This design was run with modified .lib files in place of the original ASAP7 PDK's. Gate delays, capacitances and power were changed (see the excerpt below), so these are not the results of the original ASAP7. The PDK's .lef, .gds and wire RC files are unchanged.

[src/rtl/id_stage_pipe.sv]
// Registered RV32I(+M) decode stage with a 2-entry head/skid buffer.
// Also inserts load-use bubbles and supports a synchronous flush.
module id_stage_pipe #(
  parameter int unsigned XLEN     = 32,
  parameter int unsigned NREG     = 32,
  parameter bit          ENABLE_M = 1'b0
) (
  input  logic            clk,
  input  logic            rst_n,
  input  logic            in_valid,
  output logic            in_ready,
  input  logic [31:0]     in_inst,
  input  logic [XLEN-1:0] in_pc,
  input  logic            flush,
  output logic            out_valid,
  input  logic            out_ready,
  output logic [XLEN-1:0] out_pc,
  output logic [4:0]      out_rs1_addr,
  output logic [4:0]      out_rs2_addr,
  output logic [4:0]      out_rd_addr,
  output logic [2:0]      out_imm_type,
  output logic [2:0]      out_funct3,
  output logic [3:0]      out_alu_op,
  output logic            out_reg_write,
  output logic            out_mem_read,
  output logic            out_mem_write,
  output logic            out_branch,
  output logic            out_jump,
  output logic            out_illegal,
  output logic [15:0]     bubble_cnt
);

  localparam logic [6:0] OPC_LOAD   = 7'b0000011;
  localparam logic [6:0] OPC_OP_IMM = 7'b0010011;
  localparam logic [6:0] OPC_AUIPC  = 7'b0010111;
  localparam logic [6:0] OPC_STORE  = 7'b0100011;
  localparam logic [6:0] OPC_OP     = 7'b0110011;
  localparam logic [6:0] OPC_LUI    = 7'b0110111;
  localparam logic [6:0] OPC_BRANCH = 7'b1100011;
  localparam logic [6:0] OPC_JALR   = 7'b1100111;
  localparam logic [6:0] OPC_JAL    = 7'b1101111;

  localparam logic [2:0] IMM_I = 3'd0;
  localparam logic [2:0] IMM_S = 3'd1;
  localparam logic [2:0] IMM_B = 3'd2;
  localparam logic [2:0] IMM_U = 3'd3;
  localparam logic [2:0] IMM_J = 3'd4;

  localparam logic [3:0] ALU_ADD    = 4'd0;
  localparam logic [3:0] ALU_SUB    = 4'd1;
  localparam logic [3:0] ALU_AND    = 4'd2;
  localparam logic [3:0] ALU_OR     = 4'd3;
  localparam logic [3:0] ALU_XOR    = 4'd4;
  localparam logic [3:0] ALU_SLL    = 4'd5;
  localparam logic [3:0] ALU_SRL    = 4'd6;
  localparam logic [3:0] ALU_SRA    = 4'd7;
  localparam logic [3:0] ALU_SLT    = 4'd8;
  localparam logic [3:0] ALU_SLTU   = 4'd9;
  localparam logic [3:0] ALU_MULDIV = 4'd10;

  typedef struct packed {
    logic [XLEN-1:0] pc;
    logic [4:0]      rs1_addr;
    logic [4:0]      rs2_addr;
    logic [4:0]      rd_addr;
    logic [2:0]      imm_type;
    logic [2:0]      funct3;
    logic [3:0]      alu_op;
    logic            reg_write;
    logic            mem_read;
    logic            mem_write;
    logic            branch;
    logic            jump;
    logic            illegal;
    logic            uses_rs1;
    logic            uses_rs2;
  } entry_t;

  function automatic logic [3:0] base_alu(input logic [2:0] f3);
    logic [3:0] op;
    case (f3)
      3'b000:  op = ALU_ADD;
      3'b001:  op = ALU_SLL;
      3'b010:  op = ALU_SLT;
      3'b011:  op = ALU_SLTU;
      3'b100:  op = ALU_XOR;
      3'b101:  op = ALU_SRL;
      3'b110:  op = ALU_OR;
      default: op = ALU_AND;
    endcase
    return op;
  endfunction

  logic [6:0] opcode;
  logic [6:0] funct7;
  logic [2:0] funct3;
  entry_t     dec;
  logic       dec_bad;
  logic       dec_range_bad;

  assign opcode = in_inst[6:0];
  assign funct3 = in_inst[14:12];
  assign funct7 = in_inst[31:25];

  // Illegal decodes keep their register fields and imm type but report ADD with no side effects.
  always_comb begin
    dec           = '0;
    dec.pc        = in_pc;
    dec.rs1_addr  = in_inst[19:15];
    dec.rs2_addr  = in_inst[24:20];
    dec.rd_addr   = in_inst[11:7];
    dec.funct3    = funct3;
    dec.imm_type  = IMM_I;
    dec.alu_op    = ALU_ADD;
    dec_bad       = 1'b0;
    dec_range_bad = 1'b0;
    case (opcode)
      OPC_OP: begin
        dec.reg_write = 1'b1;
        dec.uses_rs1  = 1'b1;
        dec.uses_rs2  = 1'b1;
        case (funct7)
          7'b0000000: dec.alu_op = base_alu(funct3);
          7'b0100000: begin
            if (funct3 == 3'b000)      dec.alu_op = ALU_SUB;
            else if (funct3 == 3'b101) dec.alu_op = ALU_SRA;
            else                       dec_bad    = 1'b1;
          end
          7'b0000001: begin
            if (ENABLE_M) dec.alu_op = ALU_MULDIV;
            else          dec_bad    = 1'b1;
          end
          default: dec_bad = 1'b1;
        endcase
      end
      OPC_OP_IMM: begin
        dec.reg_write = 1'b1;
        dec.uses_rs1  = 1'b1;
        case (funct3)
          3'b001: begin
            dec.alu_op = ALU_SLL;
            dec_bad    = (funct7 != 7'b0000000);
          end
          3'b101: begin
            if (funct7 == 7'b0000000)      dec.alu_op = ALU_SRL;
            else if (funct7 == 7'b0100000) dec.alu_op = ALU_SRA;
            else                           dec_bad    = 1'b1;
          end
          default: dec.alu_op = base_alu(funct3);
        endcase
      end
      OPC_LOAD: begin
        dec.reg_write = 1'b1;
        dec.mem_read  = 1'b1;
        dec.uses_rs1  = 1'b1;
      end
      OPC_STORE: begin
        dec.mem_write = 1'b1;
        dec.uses_rs1  = 1'b1;
        dec.uses_rs2  = 1'b1;
        dec.imm_type  = IMM_S;
      end
      OPC_BRANCH: begin
        dec.branch   = 1'b1;
        dec.alu_op   = ALU_SUB;
        dec.uses_rs1 = 1'b1;
        dec.uses_rs2 = 1'b1;
        dec.imm_type = IMM_B;
      end
      OPC_JAL: begin
        dec.jump      = 1'b1;
        dec.reg_write = 1'b1;
        dec.imm_type  = IMM_J;
      end
      OPC_JALR: begin
        dec.jump      = 1'b1;
        dec.reg_write = 1'b1;
        dec.uses_rs1  = 1'b1;
      end
      OPC_LUI, OPC_AUIPC: begin
        dec.reg_write = 1'b1;
        dec.imm_type  = IMM_U;
      end
      default: dec_bad = 1'b1;
    endcase
    // Only register fields the instruction actually reads or writes are range checked.
    dec_range_bad = (dec.uses_rs1  && ({27'd0, dec.rs1_addr} >= NREG)) ||
                    (dec.uses_rs2  && ({27'd0, dec.rs2_addr} >= NREG)) ||
                    (dec.reg_write && ({27'd0, dec.rd_addr}  >= NREG));
    if (dec_bad || dec_range_bad) begin
      dec.illegal   = 1'b1;
      dec.alu_op    = ALU_ADD;
      dec.reg_write = 1'b0;
      dec.mem_read  = 1'b0;
      dec.mem_write = 1'b0;
      dec.branch    = 1'b0;
      dec.jump      = 1'b0;
    end
  end

  entry_t     head;
  entry_t     skid;
  logic       head_valid;
  logic       skid_valid;
  logic       ld_hz;
  logic [4:0] ld_rd;
  logic       hazard;
  logic       accept;
  logic       fire;

  assign hazard = ld_hz && head_valid &&
                  ((head.uses_rs1 && (head.rs1_addr == ld_rd)) ||
                   (head.uses_rs2 && (head.rs2_addr == ld_rd)));
  assign out_valid = head_valid && !hazard;
  assign fire      = out_valid && out_ready;
  assign in_ready  = !skid_valid;
  assign accept    = in_valid && in_ready;

  // Skid is only ever filled while head is occupied and not firing, so accept and
  // a full skid are mutually exclusive.
  always_ff @(posedge clk or negedge rst_n) begin
    if (!rst_n) begin
      head_valid <= 1'b0;
      skid_valid <= 1'b0;
      head       <= '0;
      skid       <= '0;
    end else if (flush) begin
      head_valid <= 1'b0;
      skid_valid <= 1'b0;
    end else if (fire) begin
      if (skid_valid) begin
        head       <= skid;
        skid_valid <= 1'b0;
      end else if (accept) begin
        head <= dec;
      end else begin
        head_valid <= 1'b0;
      end
    end else if (accept) begin
      if (head_valid) begin
        skid       <= dec;
        skid_valid <= 1'b1;
      end else begin
        head       <= dec;
        head_valid <= 1'b1;
      end
    end
  end

  always_ff @(posedge clk or negedge rst_n) begin
    if (!rst_n) begin
      ld_hz      <= 1'b0;
      ld_rd      <= 5'd0;
      bubble_cnt <= 16'd0;
    end else begin
      ld_hz <= !flush && fire && head.mem_read && (head.rd_addr != 5'd0);
      if (fire) ld_rd <= head.rd_addr;
      if (hazard && (bubble_cnt != 16'hFFFF)) bubble_cnt <= bubble_cnt + 16'd1;
    end
  end

  assign out_pc        = head.pc;
  assign out_rs1_addr  = head.rs1_addr;
  assign out_rs2_addr  = head.rs2_addr;
  assign out_rd_addr   = head.rd_addr;
  assign out_imm_type  = head.imm_type;
  assign out_funct3    = head.funct3;
  assign out_alu_op    = head.alu_op;
  assign out_reg_write = head.reg_write;
  assign out_mem_read  = head.mem_read;
  assign out_mem_write = head.mem_write;
  assign out_branch    = head.branch;
  assign out_jump      = head.jump;
  assign out_illegal   = head.illegal;

endmodule

[config.mk]
export PLATFORM = asap7
export DESIGN_NAME = id_stage_pipe
export DESIGN_NICKNAME = d
export VERILOG_FILES = /design/src/rtl/id_stage_pipe.sv
export SDC_FILE = /design/constraint.sdc
export NUM_CORES = 1
export LEC_CHECK = 0
export BUFFER_PORTS_ARGS = -buffer_cell BUFx4_ASAP7_75t_R
export CAP_MARGIN = 20
export CORE_AREA = 1 1 16.8 23.3
export CORNER = TC
export CTS_BUF_LIST = BUFx2_ASAP7_75t_R
export DETAILED_ROUTE_END_ITERATION = 6
export DIE_AREA = 0 0 17.8 24.3
export GPL_TIMING_DRIVEN = 0
export HOLD_SLACK_MARGIN = 10.0
export PLACE_DENSITY = 0.66
export RECOVER_POWER = 25
export SETUP_SLACK_MARGIN = 50.0
export SLEW_MARGIN = 40
export SYNTH_ARGS = -nofsm -noshare
export SYNTH_HDL_FRONTEND = slang
export SYNTH_SLANG_ARGS = --single-unit
export TC_NLDM_LIB_FILES = /design/modified/asap7sc7p5t_AO_RVT_TT_nldm_211120.lib /design/modified/asap7sc7p5t_INVBUF_RVT_TT_nldm_220122.lib /design/modified/asap7sc7p5t_OA_RVT_TT_nldm_211120.lib /design/modified/asap7sc7p5t_SIMPLE_RVT_TT_nldm_211120.lib /design/modified/asap7sc7p5t_SEQ_RVT_TT_nldm_220123.lib
[constraint.sdc]
# times in ps, capacitances in fF
create_clock -name clk -period 892 [get_ports clk]
set_input_delay 44.6 -clock clk [delete_from_list [all_inputs] [get_ports clk]]
set_output_delay 44.6 -clock clk [all_outputs]
set_load 0.5 [all_outputs]
[asap7_excerpts/config.mk]
# Excerpt of asap7/config.mk
# The design's config.mk overrides what is set with ?=.
export DONT_USE_CELLS          = *x1p*_ASAP7* *xp*_ASAP7*
export DONT_USE_CELLS          += SDF* ICG*
export IO_PLACER_H             ?= M4
export IO_PLACER_V             ?= M5
export PLACE_DENSITY ?= 0.60
export MIN_ROUTING_LAYER       ?= M2
export MIN_CLK_ROUTING_LAYER   ?= M4
export MAX_ROUTING_LAYER       ?= M7
[asap7_excerpts/tech.lef]
# Excerpt of asap7/lef/asap7_tech_1x_201209.lef
LAYER M1
  TYPE ROUTING ;
  DIRECTION VERTICAL ;
  PITCH 0.036 ;
  WIDTH 0.018 ;
END M1
LAYER M2
  TYPE ROUTING ;
  DIRECTION HORIZONTAL ;
  WIDTH 0.018 ;
  PITCH 0.045 0.036 ;
END M2
LAYER M3
  TYPE ROUTING ;
  DIRECTION VERTICAL ;
  PITCH 0.036 ;
  WIDTH 0.018 ;
END M3
LAYER M4
  TYPE ROUTING ;
  DIRECTION HORIZONTAL ;
  PITCH 0.048 ;
  WIDTH 0.024 ;
END M4
LAYER M5
  TYPE ROUTING ;
  DIRECTION VERTICAL ;
  PITCH 0.048 ;
  WIDTH 0.024 ;
END M5
LAYER M6
  TYPE ROUTING ;
  DIRECTION HORIZONTAL ;
  PITCH 0.064 ;
  WIDTH 0.032 ;
END M6
LAYER M7
  TYPE ROUTING ;
  DIRECTION VERTICAL ;
  PITCH 0.064 ;
  WIDTH 0.032 ;
  TYPE ROUTING ;
  DIRECTION VERTICAL ;
END M7
# Excerpt of asap7/lef/asap7sc7p5t_28_R_1x_220121a.lef
SITE asap7sc7p5t
  CLASS CORE ;
  SIZE 0.054 BY 0.270 ;
END asap7sc7p5t
[asap7_excerpts/setRC.tcl]
# Excerpt of asap7/setRC.tcl
# Resistance in kohm and capacitance in fF, per um of wire. Final timing uses extracted values instead.
set_layer_rc -layer M2 -resistance 4.62311E-02 -capacitance 1.84542E-01
set_layer_rc -layer M3 -resistance 3.63251E-02 -capacitance 1.53955E-01
set_layer_rc -layer M4 -resistance 2.03083E-02 -capacitance 1.89434E-01
set_layer_rc -layer M5 -resistance 1.93005E-02 -capacitance 1.71593E-01
set_layer_rc -layer M6 -resistance 1.18619E-02 -capacitance 1.76146E-01
set_layer_rc -layer M7 -resistance 1.25311E-02 -capacitance 1.47030E-01
set_wire_rc -signal -resistance 3.23151E-02 -capacitance 1.73323E-01
set_wire_rc -clock -resistance 5.13971E-02 -capacitance 1.44549E-01
[asap7_excerpts/modified/cells.lib]
/* modified .lib (not the original values) */
/* Excerpt of the modified library that the flow read. Cells: for some kinds of gate, the type with
   the most instances after synthesis. Some cells of the worst setup path after synthesis are
   included. Some of that path's arcs have their delay table, with only the index points near the
   path's slews and loads. The other tables are samples, cut to their first index points. Units and
   nominal conditions, the same in each file, are given once. Everything else is left out. */
/* /design/modified/asap7sc7p5t_AO_RVT_TT_nldm_211120.lib (modified) */
library (asap7sc7p5t_AO_RVT_TT_nldm_211120) {
  delay_model : table_lookup;
  capacitive_load_unit (1,ff);
  leakage_power_unit : "1pW";
  time_unit : "1ps";
  voltage_unit : "1V";
  nom_voltage : 0.7;
  lu_table_template (delay_template_7x7_x1) {
    variable_1 : input_net_transition;
    variable_2 : total_output_net_capacitance;
  }
  power_lut_template (power_template_7x7_x1) {
    variable_1 : input_transition_time;
    variable_2 : total_output_net_capacitance;
  }
  cell (AOI21x1_ASAP7_75t_R) {
    area : 0.11664;
    leakage_power () {
      value : 233.605;
    }
    pin (Y) {
      direction : output;
      function : "(!A1 * !B) + (!A2 * !B)";
      timing () {
        related_pin : "A1";
        timing_sense : negative_unate;
        timing_type : combinational;
        cell_rise (delay_template_7x7_x1) {
          index_1 ("5, 10");
          index_2 ("0.36, 0.72");
          values ( \
            "8.79967, 10.4453", \
            "10.1429, 11.7729" \
          );
        }
      }
      internal_power () {
        related_pin : "B";
        when : "(!A1 * !A2)";
        rise_power (power_template_7x7_x1) {
          index_1 ("5, 10");
          index_2 ("0.36, 0.72, 1.44");
          values ( \
            "0.253657, 0.257604, 0.26242", \
            "0.247912, 0.252821, 0.257262" \
          );
        }
      }
    }
    pin (A1) {
      direction : input;
      capacitance : 1.3239;
    }
    pin (A2) {
      direction : input;
      capacitance : 1.14631;
    }
    pin (B) {
      direction : input;
      capacitance : 1.3499;
    }
  }
}
/* /design/modified/asap7sc7p5t_INVBUF_RVT_TT_nldm_220122.lib (modified) */
library (asap7sc7p5t_INVBUF_RVT_TT_nldm_211120) {
  lu_table_template (delay_template_7x7_x1) {
    variable_1 : input_net_transition;
    variable_2 : total_output_net_capacitance;
  }
  power_lut_template (power_template_7x7_x1) {
    variable_1 : input_transition_time;
    variable_2 : total_output_net_capacitance;
  }
  cell (BUFx2_ASAP7_75t_R) {
    area : 0.0729;
    leakage_power () {
      value : 147.34;
    }
    pin (Y) {
      direction : output;
      function : "A";
      internal_power () {
        related_pin : "A";
        rise_power (power_template_7x7_x1) {
          index_1 ("5, 10");
          index_2 ("1.44, 2.88");
          values ( \
            "0.198124, 0.207599", \
            "0.193969, 0.202657" \
          );
        }
      }
    }
    pin (A) {
      direction : input;
      capacitance : 0.68922;
    }
  }
  cell (BUFx6f_ASAP7_75t_R) {
    area : 0.1458;
    pin (Y) {
      direction : output;
      function : "A";
      timing () {
        related_pin : "A";
        timing_sense : positive_unate;
        timing_type : combinational;
        cell_rise (delay_template_7x7_x1) {
          index_1 ("20, 40");
          index_2 ("5.76, 11.52, 23.04");
          values ( \
            "15.2712, 18.1974, 23.6757", \
            "18.7616, 21.72, 27.2256" \
          );
        }
      }
    }
    pin (A) {
      direction : input;
      capacitance : 1.5517;
    }
  }
  cell (INVx1_ASAP7_75t_R) {
    area : 0.04374;
    leakage_power () {
      value : 86.4584;
    }
    pin (Y) {
      direction : output;
      function : "!A";
      timing () {
        related_pin : "A";
        timing_sense : negative_unate;
        timing_type : combinational;
        cell_rise (delay_template_7x7_x1) {
          index_1 ("5, 10");
          index_2 ("0.72, 1.44, 2.88");
          values ( \
            "5.11129, 7.28253, 11.5259", \
            "6.43753, 8.59577, 12.8115" \
          );
        }
      }
    }
    pin (A) {
      direction : input;
      capacitance : 0.731515;
    }
  }
}
/* /design/modified/asap7sc7p5t_OA_RVT_TT_nldm_211120.lib (modified) */
library (asap7sc7p5t_OA_RVT_TT_nldm_211120) {
  lu_table_template (delay_template_7x7_x1) {
    variable_1 : input_net_transition;
    variable_2 : total_output_net_capacitance;
  }
  cell (OA211x2_ASAP7_75t_R) {
    area : 0.11664;
    leakage_power () {
      value : 285.203;
    }
    pin (Y) {
      direction : output;
      function : "(A1 * B * C) + (A2 * B * C)";
      timing () {
        related_pin : "A1";
        timing_sense : positive_unate;
        timing_type : combinational;
        cell_rise (delay_template_7x7_x1) {
          index_1 ("5, 10, 20");
          index_2 ("1.44, 2.88");
          values ( \
            "22.1418, 25.6656", \
            "23.3277, 26.8559", \
            "25.9327, 29.4482" \
          );
        }
      }
    }
    pin (A1) {
      direction : input;
      capacitance : 0.488092;
    }
    pin (A2) {
      direction : input;
      capacitance : 0.516908;
    }
    pin (B) {
      direction : input;
      capacitance : 0.393812;
    }
    pin (C) {
      direction : input;
      capacitance : 0.404454;
    }
  }
}
/* /design/modified/asap7sc7p5t_SIMPLE_RVT_TT_nldm_211120.lib (modified) */
library (asap7sc7p5t_SIMPLE_RVT_TT_nldm_211120) {
  lu_table_template (delay_template_7x7_x1) {
    variable_1 : input_net_transition;
    variable_2 : total_output_net_capacitance;
  }
  cell (AND2x4_ASAP7_75t_R) {
    area : 0.1458;
    pin (Y) {
      direction : output;
      function : "(A * B)";
      timing () {
        related_pin : "A";
        timing_sense : positive_unate;
        timing_type : combinational;
        cell_rise (delay_template_7x7_x1) {
          index_1 ("10, 20");
          index_2 ("2.88, 5.76");
          values ( \
            "24.7323, 29.1246", \
            "27.4983, 31.8732" \
          );
        }
      }
    }
    pin (A) {
      direction : input;
      capacitance : 1.13533;
    }
    pin (B) {
      direction : input;
      capacitance : 1.09492;
    }
  }
  cell (AND3x1_ASAP7_75t_R) {
    area : 0.08748;
    leakage_power () {
      value : 134.011;
    }
    pin (Y) {
      direction : output;
      function : "(A * B * C)";
    }
    pin (A) {
      direction : input;
      capacitance : 0.654628;
    }
    pin (B) {
      direction : input;
      capacitance : 0.613847;
    }
    pin (C) {
      direction : input;
      capacitance : 0.613042;
    }
  }
  cell (NAND2x1_ASAP7_75t_R) {
    area : 0.08748;
    leakage_power () {
      value : 200.718;
    }
    pin (Y) {
      direction : output;
      function : "(!A) + (!B)";
      timing () {
        related_pin : "B";
        timing_sense : negative_unate;
        timing_type : combinational;
        cell_rise (delay_template_7x7_x1) {
          index_1 ("10, 20, 40");
          index_2 ("2.88, 5.76, 11.52");
          values ( \
            "14.2817, 22.9442, 40.0438", \
            "16.9886, 25.6128, 42.8151", \
            "22.4146, 31.3621, 48.4513" \
          );
        }
      }
    }
    pin (A) {
      direction : input;
      capacitance : 1.01989;
    }
    pin (B) {
      direction : input;
      capacitance : 1.02004;
    }
  }
  cell (NOR2x1_ASAP7_75t_R) {
    area : 0.08748;
    leakage_power () {
      value : 114.067;
    }
    pin (Y) {
      direction : output;
      function : "(!A * !B)";
      timing () {
        related_pin : "A";
        timing_sense : negative_unate;
        timing_type : combinational;
        cell_rise (delay_template_7x7_x1) {
          index_1 ("5, 10, 20");
          index_2 ("0.72, 1.44, 2.88");
          values ( \
            "7.02708, 9.15136, 13.3362", \
            "8.16553, 10.3066, 14.5132", \
            "9.97305, 12.3555, 16.5847" \
          );
        }
      }
    }
    pin (A) {
      direction : input;
      capacitance : 1.53208;
    }
    pin (B) {
      direction : input;
      capacitance : 1.55629;
    }
  }
  cell (OR3x1_ASAP7_75t_R) {
    area : 0.08748;
    leakage_power () {
      value : 147.192;
    }
    pin (Y) {
      direction : output;
      function : "(A) + (B) + (C)";
    }
    pin (A) {
      direction : input;
      capacitance : 0.67432;
    }
    pin (B) {
      direction : input;
      capacitance : 0.630491;
    }
    pin (C) {
      direction : input;
      capacitance : 0.630817;
    }
  }
  cell (OR3x2_ASAP7_75t_R) {
    area : 0.10206;
    pin (Y) {
      direction : output;
      function : "(A) + (B) + (C)";
      timing () {
        related_pin : "C";
        timing_sense : positive_unate;
        timing_type : combinational;
        cell_rise (delay_template_7x7_x1) {
          index_1 ("10, 20, 40");
          index_2 ("1.44, 2.88");
          values ( \
            "21.9492, 25.9115", \
            "26.0414, 29.9716", \
            "32.5932, 36.5879" \
          );
        }
      }
    }
    pin (A) {
      direction : input;
      capacitance : 0.674264;
    }
    pin (B) {
      direction : input;
      capacitance : 0.628268;
    }
    pin (C) {
      direction : input;
      capacitance : 0.661736;
    }
  }
  cell (OR4x1_ASAP7_75t_R) {
    area : 0.10206;
    pin (Y) {
      direction : output;
      function : "(A) + (B) + (C) + (D)";
      timing () {
        related_pin : "C";
        timing_sense : positive_unate;
        timing_type : combinational;
        cell_fall (delay_template_7x7_x1) {
          index_1 ("5, 10, 20, 40");
          index_2 ("0.72, 1.44");
          values ( \
            "43.5275, 48.4448", \
            "44.7967, 49.7223", \
            "47.2429, 52.1868", \
            "51.9114, 56.8395" \
          );
        }
      }
    }
    pin (A) {
      direction : input;
      capacitance : 0.679639;
    }
    pin (B) {
      direction : input;
      capacitance : 0.629115;
    }
    pin (C) {
      direction : input;
      capacitance : 0.624466;
    }
    pin (D) {
      direction : input;
      capacitance : 0.646644;
    }
  }
  cell (TIEHIx1_ASAP7_75t_R) {
    area : 0.04374;
    leakage_power () {
      value : 1.25387;
    }
    pin (H) {
      direction : output;
      function : "1";
    }
  }
  cell (XNOR2x2_ASAP7_75t_R) {
    area : 0.16038;
    leakage_power () {
      value : 357.171;
    }
    pin (Y) {
      direction : output;
      function : "(A * B) + (!A * !B)";
      timing () {
        related_pin : "A";
        timing_sense : positive_unate;
        timing_type : combinational;
        when : "B";
        cell_rise (delay_template_7x7_x1) {
          index_1 ("5, 10");
          index_2 ("1.44, 2.88, 5.76");
          values ( \
            "18.3222, 21.4143, 26.7245", \
            "19.2882, 22.3799, 27.6912" \
          );
        }
      }
    }
    pin (A) {
      direction : input;
      capacitance : 1.35199;
    }
    pin (B) {
      direction : input;
      capacitance : 1.30708;
    }
  }
}
/* /design/modified/asap7sc7p5t_SEQ_RVT_TT_nldm_220123.lib (modified) */
library (asap7sc7p5t_SEQ_RVT_TT_nldm_220123) {
  lu_table_template (delay_template_7x7) {
    variable_1 : input_net_transition;
    variable_2 : total_output_net_capacitance;
  }
  power_lut_template (passive_power_template_7x1) {
    variable_1 : input_transition_time;
  }
  cell (DFFASRHQNx1_ASAP7_75t_R) {
    area : 0.37908;
    leakage_power () {
      value : 337.609;
    }
    pin (QN) {
      direction : output;
      function : "IQN";
      timing () {
        related_pin : "CLK";
        timing_sense : non_unate;
        timing_type : rising_edge;
        cell_fall (delay_template_7x7) {
          index_1 ("5, 10");
          index_2 ("2.88, 5.76");
          values ( \
            "51.0842, 61.2904", \
            "52.3985, 62.6046" \
          );
        }
      }
    }
    pin (CLK) {
      direction : input;
      capacitance : 0.671204;
      internal_power () {
        when : "(!D * !RESETN * !SETN * !QN)";
        rise_power (passive_power_template_7x1) {
          index_1 ("5, 10, 20");
          values ( \
            "0.291045, 0.287878, 0.282559" \
          );
        }
      }
    }
    pin (D) {
      direction : input;
      capacitance : 0.814435;
    }
    pin (RESETN) {
      direction : input;
      capacitance : 1.0727;
    }
    pin (SETN) {
      direction : input;
      capacitance : 1.5652;
    }
    ff (IQN,IQNN) {
      clear : "!SETN";
      clocked_on : "CLK";
      next_state : "!D";
      preset : "!RESETN";
    }
  }
}
Results with the modified .lib:
-- The excerpt's cells in the synthesized netlist
- cells by type (cell type ; count ; area (µm²)):
    DFFASRHQNx1 ; 154 ; 58.378
    INVx1 ; 141 ; 6.167
    BUFx2 ; 106 ; 7.727
    OR3x1 ; 72 ; 6.299
    AOI21x1 ; 69 ; 8.048
    OA211x2 ; 62 ; 7.232
    NOR2x1 ; 59 ; 5.161
    XNOR2x2 ; 20 ; 3.208
    NAND2x1 ; 18 ; 1.575
    AND3x1 ; 13 ; 1.137
    OR4x1 ; 12 ; 1.225
    AND2x4 ; 2 ; 0.292
    OR3x2 ; 2 ; 0.204
    BUFx6f ; 1 ; 0.146
    TIEHIx1 ; 1 ; 0.044
    other types (18) ; 136 ; 13.909
    all cells ; 868 ; 120.752

-- Slew, load and delay along the worst setup path after synthesis
No wires, ideal clock.
- path kind: register to register
- launch clock arrival: 0.0 ps
- arcs (cell type ; arc ; edges ; slew at the input (ps) ; output load (fF) ; cell delay (ps) ; output arrival (ps)):
    DFFASRHQNx1 ; CLK to QN ; rise to fall ; 0.0 ; 4.31 ; 54.8 ; 54.8
    OR5x1 ; B to Y ; fall to fall ; 35.9 ; 1.82 ; 64.6 ; 119.4
    OR4x1 ; D to Y ; fall to fall ; 29.5 ; 0.81 ; 50.4 ; 169.8
    BUFx3 ; A to Y ; fall to fall ; 18.0 ; 5.81 ; 18.8 ; 188.7
    OR4x1 ; C to Y ; fall to fall ; 12.2 ; 1.02 ; 47.4 ; 236.0
    NAND2x1 ; B to Y ; fall to rise ; 19.7 ; 3.99 ; 20.2 ; 256.3
    BUFx6f ; A to Y ; rise to rise ; 32.3 ; 7.85 ; 18.5 ; 274.8
    OR3x2 ; C to Y ; rise to rise ; 11.3 ; 2.44 ; 25.2 ; 300.0
    AND2x4 ; A to Y ; rise to rise ; 18.2 ; 0.81 ; 23.8 ; 323.9
- arrival: 323.9 ps
- required time: 877.7 ps
- path slack: 553.8 ps

Results with the modified .lib:
==> summary.md <==
| Metric | Value |
|---|---|
| Synth unique cells | 33 |
| R2r setup slk | a little over 500 ps |
| Reg-to-reg critical path startpoint | out_rs2_addr[3]$_DFFE_PN0P_ |
| PwrDens | 4160 mW/mm^2 |
| # Max-Cap Violations | 0 |
| Synth top cells by count | DFFASRHQNx1, INVx1, BUFx2 |
| Peak Freq | around 2700 MHz |
| Fin. Hold Viols | 0 |
| Cells after DPL | between 1,000 and 1,500 |
| Final setup violation count | 0 |
| Io pins | 150 |
| Sinks on Clock Net | between 150 and 200 |
| WHS Path Cells | 3 |
| GPL Wtd Cong | between 0.5 and 0.6 |
| Die width | ~18 um |
| Post-synth top flop | DFFASRHQNx1 |
| Drt total wl | around 2.9 mm |
| Register area | 58.4 sq um |
| Share of cells above drive strength 1 | roughly 40% |
| Async SR Flop Fraction | 100% |
| Cell Area, Placed | around 150 sq um |
| Worst hold endpoint | skid[14]$_DFFE_PN0P_ |
| Setup TNS | 0 ps |
| Nets | about 1,400 |
| CTS HTree Levels | 4 |
| Total CTS buffers | 17 |
| Clock-pin slew on the worst setup and hold paths | about 40 ps |
| Ranking of synthesized cells by area | DFFASRHQNx1, AOI21x1, BUFx2 |
| Clock Latency Late Sink | ~69 ps |
| Antenna diode count | 0 |
| Avg Synthesized Cell Area | between 0.1 and 0.15 sq um |
| Via count of the first global-routing pass | about 8,800 |
| Reg2reg path depth | 8 |
| I/O Buffers | 147 |
| Final Core Density | between 40% and 50% |
| Status | completed |
| Actual slew at the worst max-slew pin | 303 ps |
| Finished layout cell area | around 160 sq um |
| Area of the multi-input gates | roughly 48 sq um |
| Post-synth top area cell | DFFASRHQNx1 |
| Fillers | ~1,900 |
| DR vias | between 9,000 and 10,000 |
| TritonCTS clock tree | built |
| Yosys warning count | 1 |
| DRT iter0 DRCs | 214 |
| Initial core utilization | between 30% and 40% |
| Yosys reg bits | between 150 and 200 |
| Post-Route Skew | just under 8 ps |
| Vias/cell | between 6 and 7 |
| Post-synth top area share | about half |
| LEAKAGE | around 160 nW |
| Postcts setup bufs | 0 |
| Gr usage total | around 8.2% |
| Startpoint types | flip-flop |
| Most frequent cell after synthesis | DFFASRHQNx1 |
| Max VDD drop | 1.79 mV |
| RSZ-0062 raised after global routing | false |
| Peak fanout along the critical path | 10 |
| CP arrival | 427 ps |
| Period utilisation layout | a little over two fifths |
| Register area share after synthesis | between 40% and 50% |
| Hold crit path type | primary input to flip-flop |
| Row count | 82 |
| Total gr overflow | 0 |
| Min cycle time layout | 375 ps |
| WS Path Type | flip-flop to flip-flop |
| P&R area growth vs syn | 31.5% |
| Core Area | ~350 sq um |
| First-pass GRT wire length | between 4 and 5 mm |
| Mapped cell area | between 100 and 150 sq um |
| Relative slew margins | 5.17% |
| Post-route ant nets | 0 |
| DP Wirelength | roughly 2.2 mm |
| Max Slew Vio Count | 0 |
| Clock buffer depth | 2 |
| Routed WL per cell | 1.95 um |
| Reg-to-Reg End | skid[58]$_DFFE_PN0P_ |
| Root Buffer | BUFx2 |
| Final hold slack | roughly 18 ps |
| Crit. End Element | flip-flop |
| Largest net degree at the start of global routing | 65 |
| DRT Pass-1 Iters | 4 |
| Die height | 24.3 um |
| Residual DRC | 0 |
| Required time of the critical path | 944 ps |
| Gate count after technology mapping | just under 900 |
| Die area | 433 sq um |
| Hold Startpoint | in_inst[14] |
| Final Non-Filler Cells | approximately 1,500 |
==> cells by family after synthesis <==
logic type | synth area share, %
xor+xnor | 2.93
compound gates | 21.0
buf+inv | 11.9
flops | 48.3
simple gates | 15.8
other cells | 0.0362
==> metal layers <==
| layer | wire length [um] | up-vias | track usage, % | part of all wire [%] |
|---|---|---|---|---|
| M1 | - | 3523 | - | - |
| M2 | 1040 | 5121 | 17.2 | 36 |
| M3 | 1520 | 445 | 17.8 | 53 |
| M4 | 210 | 99 | 2.30 | 7.3 |
| M5 | 106 | 0 | 2.55 | 3.7 |
| M6 | 0 | 0 | 0 | 0 |
| M7 | 0 | - | 0 | 0 |
==> worst max path at each step <==
stage,from,to,slack (ps),depth (start not counted)
final,out_rs2_addr[3]$_DFFE_PN0P_,skid[58]$_DFFE_PN0P_,517,8
after global routing,out_rs2_addr[2]$_DFFE_PN0P_,skid[59]$_DFFE_PN0P_,500,8
after CTS,out_rs2_addr[2]$_DFFE_PN0P_,skid[57]$_DFFE_PN0P_,515,8
after detailed placement,out_rs2_addr[4]$_DFFE_PN0P_,skid[57]$_DFFE_PN0P_,523,8
after global placement,out_rs2_addr[4]$_DFFE_PN0P_,skid[57]$_DFFE_PN0P_,520,8
after floorplan,bubble_cnt[1]$_DFFE_PN0P_,bubble_cnt[1]$_DFFE_PN0P_,554,8
==> power breakdown <==
group | internal (mW) | total, mW | switching (mW)
Clock | 0.0329 | 0.140 | 0.107
Sequential | 0.259 | 0.307 | 0.0483
Combinational | 0.126 | 0.214 | 0.0877
==> cell usage in the layout (no fill, tap or decap), types with 2 or more instances in the layout <==
cell and n:
TIEHIx1 154, OR3x2 2, BUFx3 4, INVx5 3
BUFx2 234, BUFx4 146, INVx1 141, AND2x2 5
XNOR2x2 20, OR3x1 72, AOI211x1 3, OA21x2 15
AND5x1 3, INVx3 2, OR5x1 7, AND4x1 5
NAND2x1 18, OR4x1 12, NOR2x1 59, OA211x2 62
AO21x1 62, AOI22x1 3, DFFASRHQNx1 154, OAI21x1 9
AND2x4 2, INVx4 7, AND3x1 13, OR2x2 12
AOI21x1 69, OA31x2 2
==> through the flow <==
| step | setup WS (ps) | total power, mW |
|---|---|---|
| 2_1_floorplan | 554 | 0.446 |
| 3_3_place_gp | 520 | 0.517 |
| 3_5_place_dp | 523 | 0.520 |
| 4_1_cts | 515 | 0.665 |
| 5_1_grt | 500 | 0.683 |
| 6_report | 517 | 0.661 |
==> cell type report <==
type | instances | share of cell area (%)
plain buffers | 111 | 5.18
clock buffers | 17 | 0.781
clock inverters | 15 | 1.17
inverters | 141 | 3.88
multi-input cells | 461 | 30.2
flip-flops and latches | 154 | 36.8
well taps | 164 | 3.01
tie cells | 154 | 4.24
repair buffers | 259 | 14.8
==> critical path, stage by stage (launching register included) <==
cell and delay [ps]:
DFFASRHQNx1 64, XNOR2x2 28, AND4x1 41, AO221x1 60, AND2x2 35, BUFx2 24, BUFx2 31, BUFx2 33
AO21x1 28
==> state kept, by name, indices dropped and copies added, names as in the netlist, 2 cells and up <==
| register | cells |
|---|---|
| skid | 65 |
| out_pc | 32 |
| bubble_cnt | 16 |
| ld_rd | 5 |
| out_rd_addr | 5 |
| out_rs1_addr | 5 |
| out_rs2_addr | 5 |
| out_alu_op | 4 |
| out_funct3 | 3 |
| out_imm_type | 3 |
| head | 2 |
==> what timing repair did <==
action | CTS | global route
endpoints found under the hold margin | 145 | 2
gates resized for setup | 0 | 0
hold buffers | 106 | 2
Power figures use the tool's default switching activity.
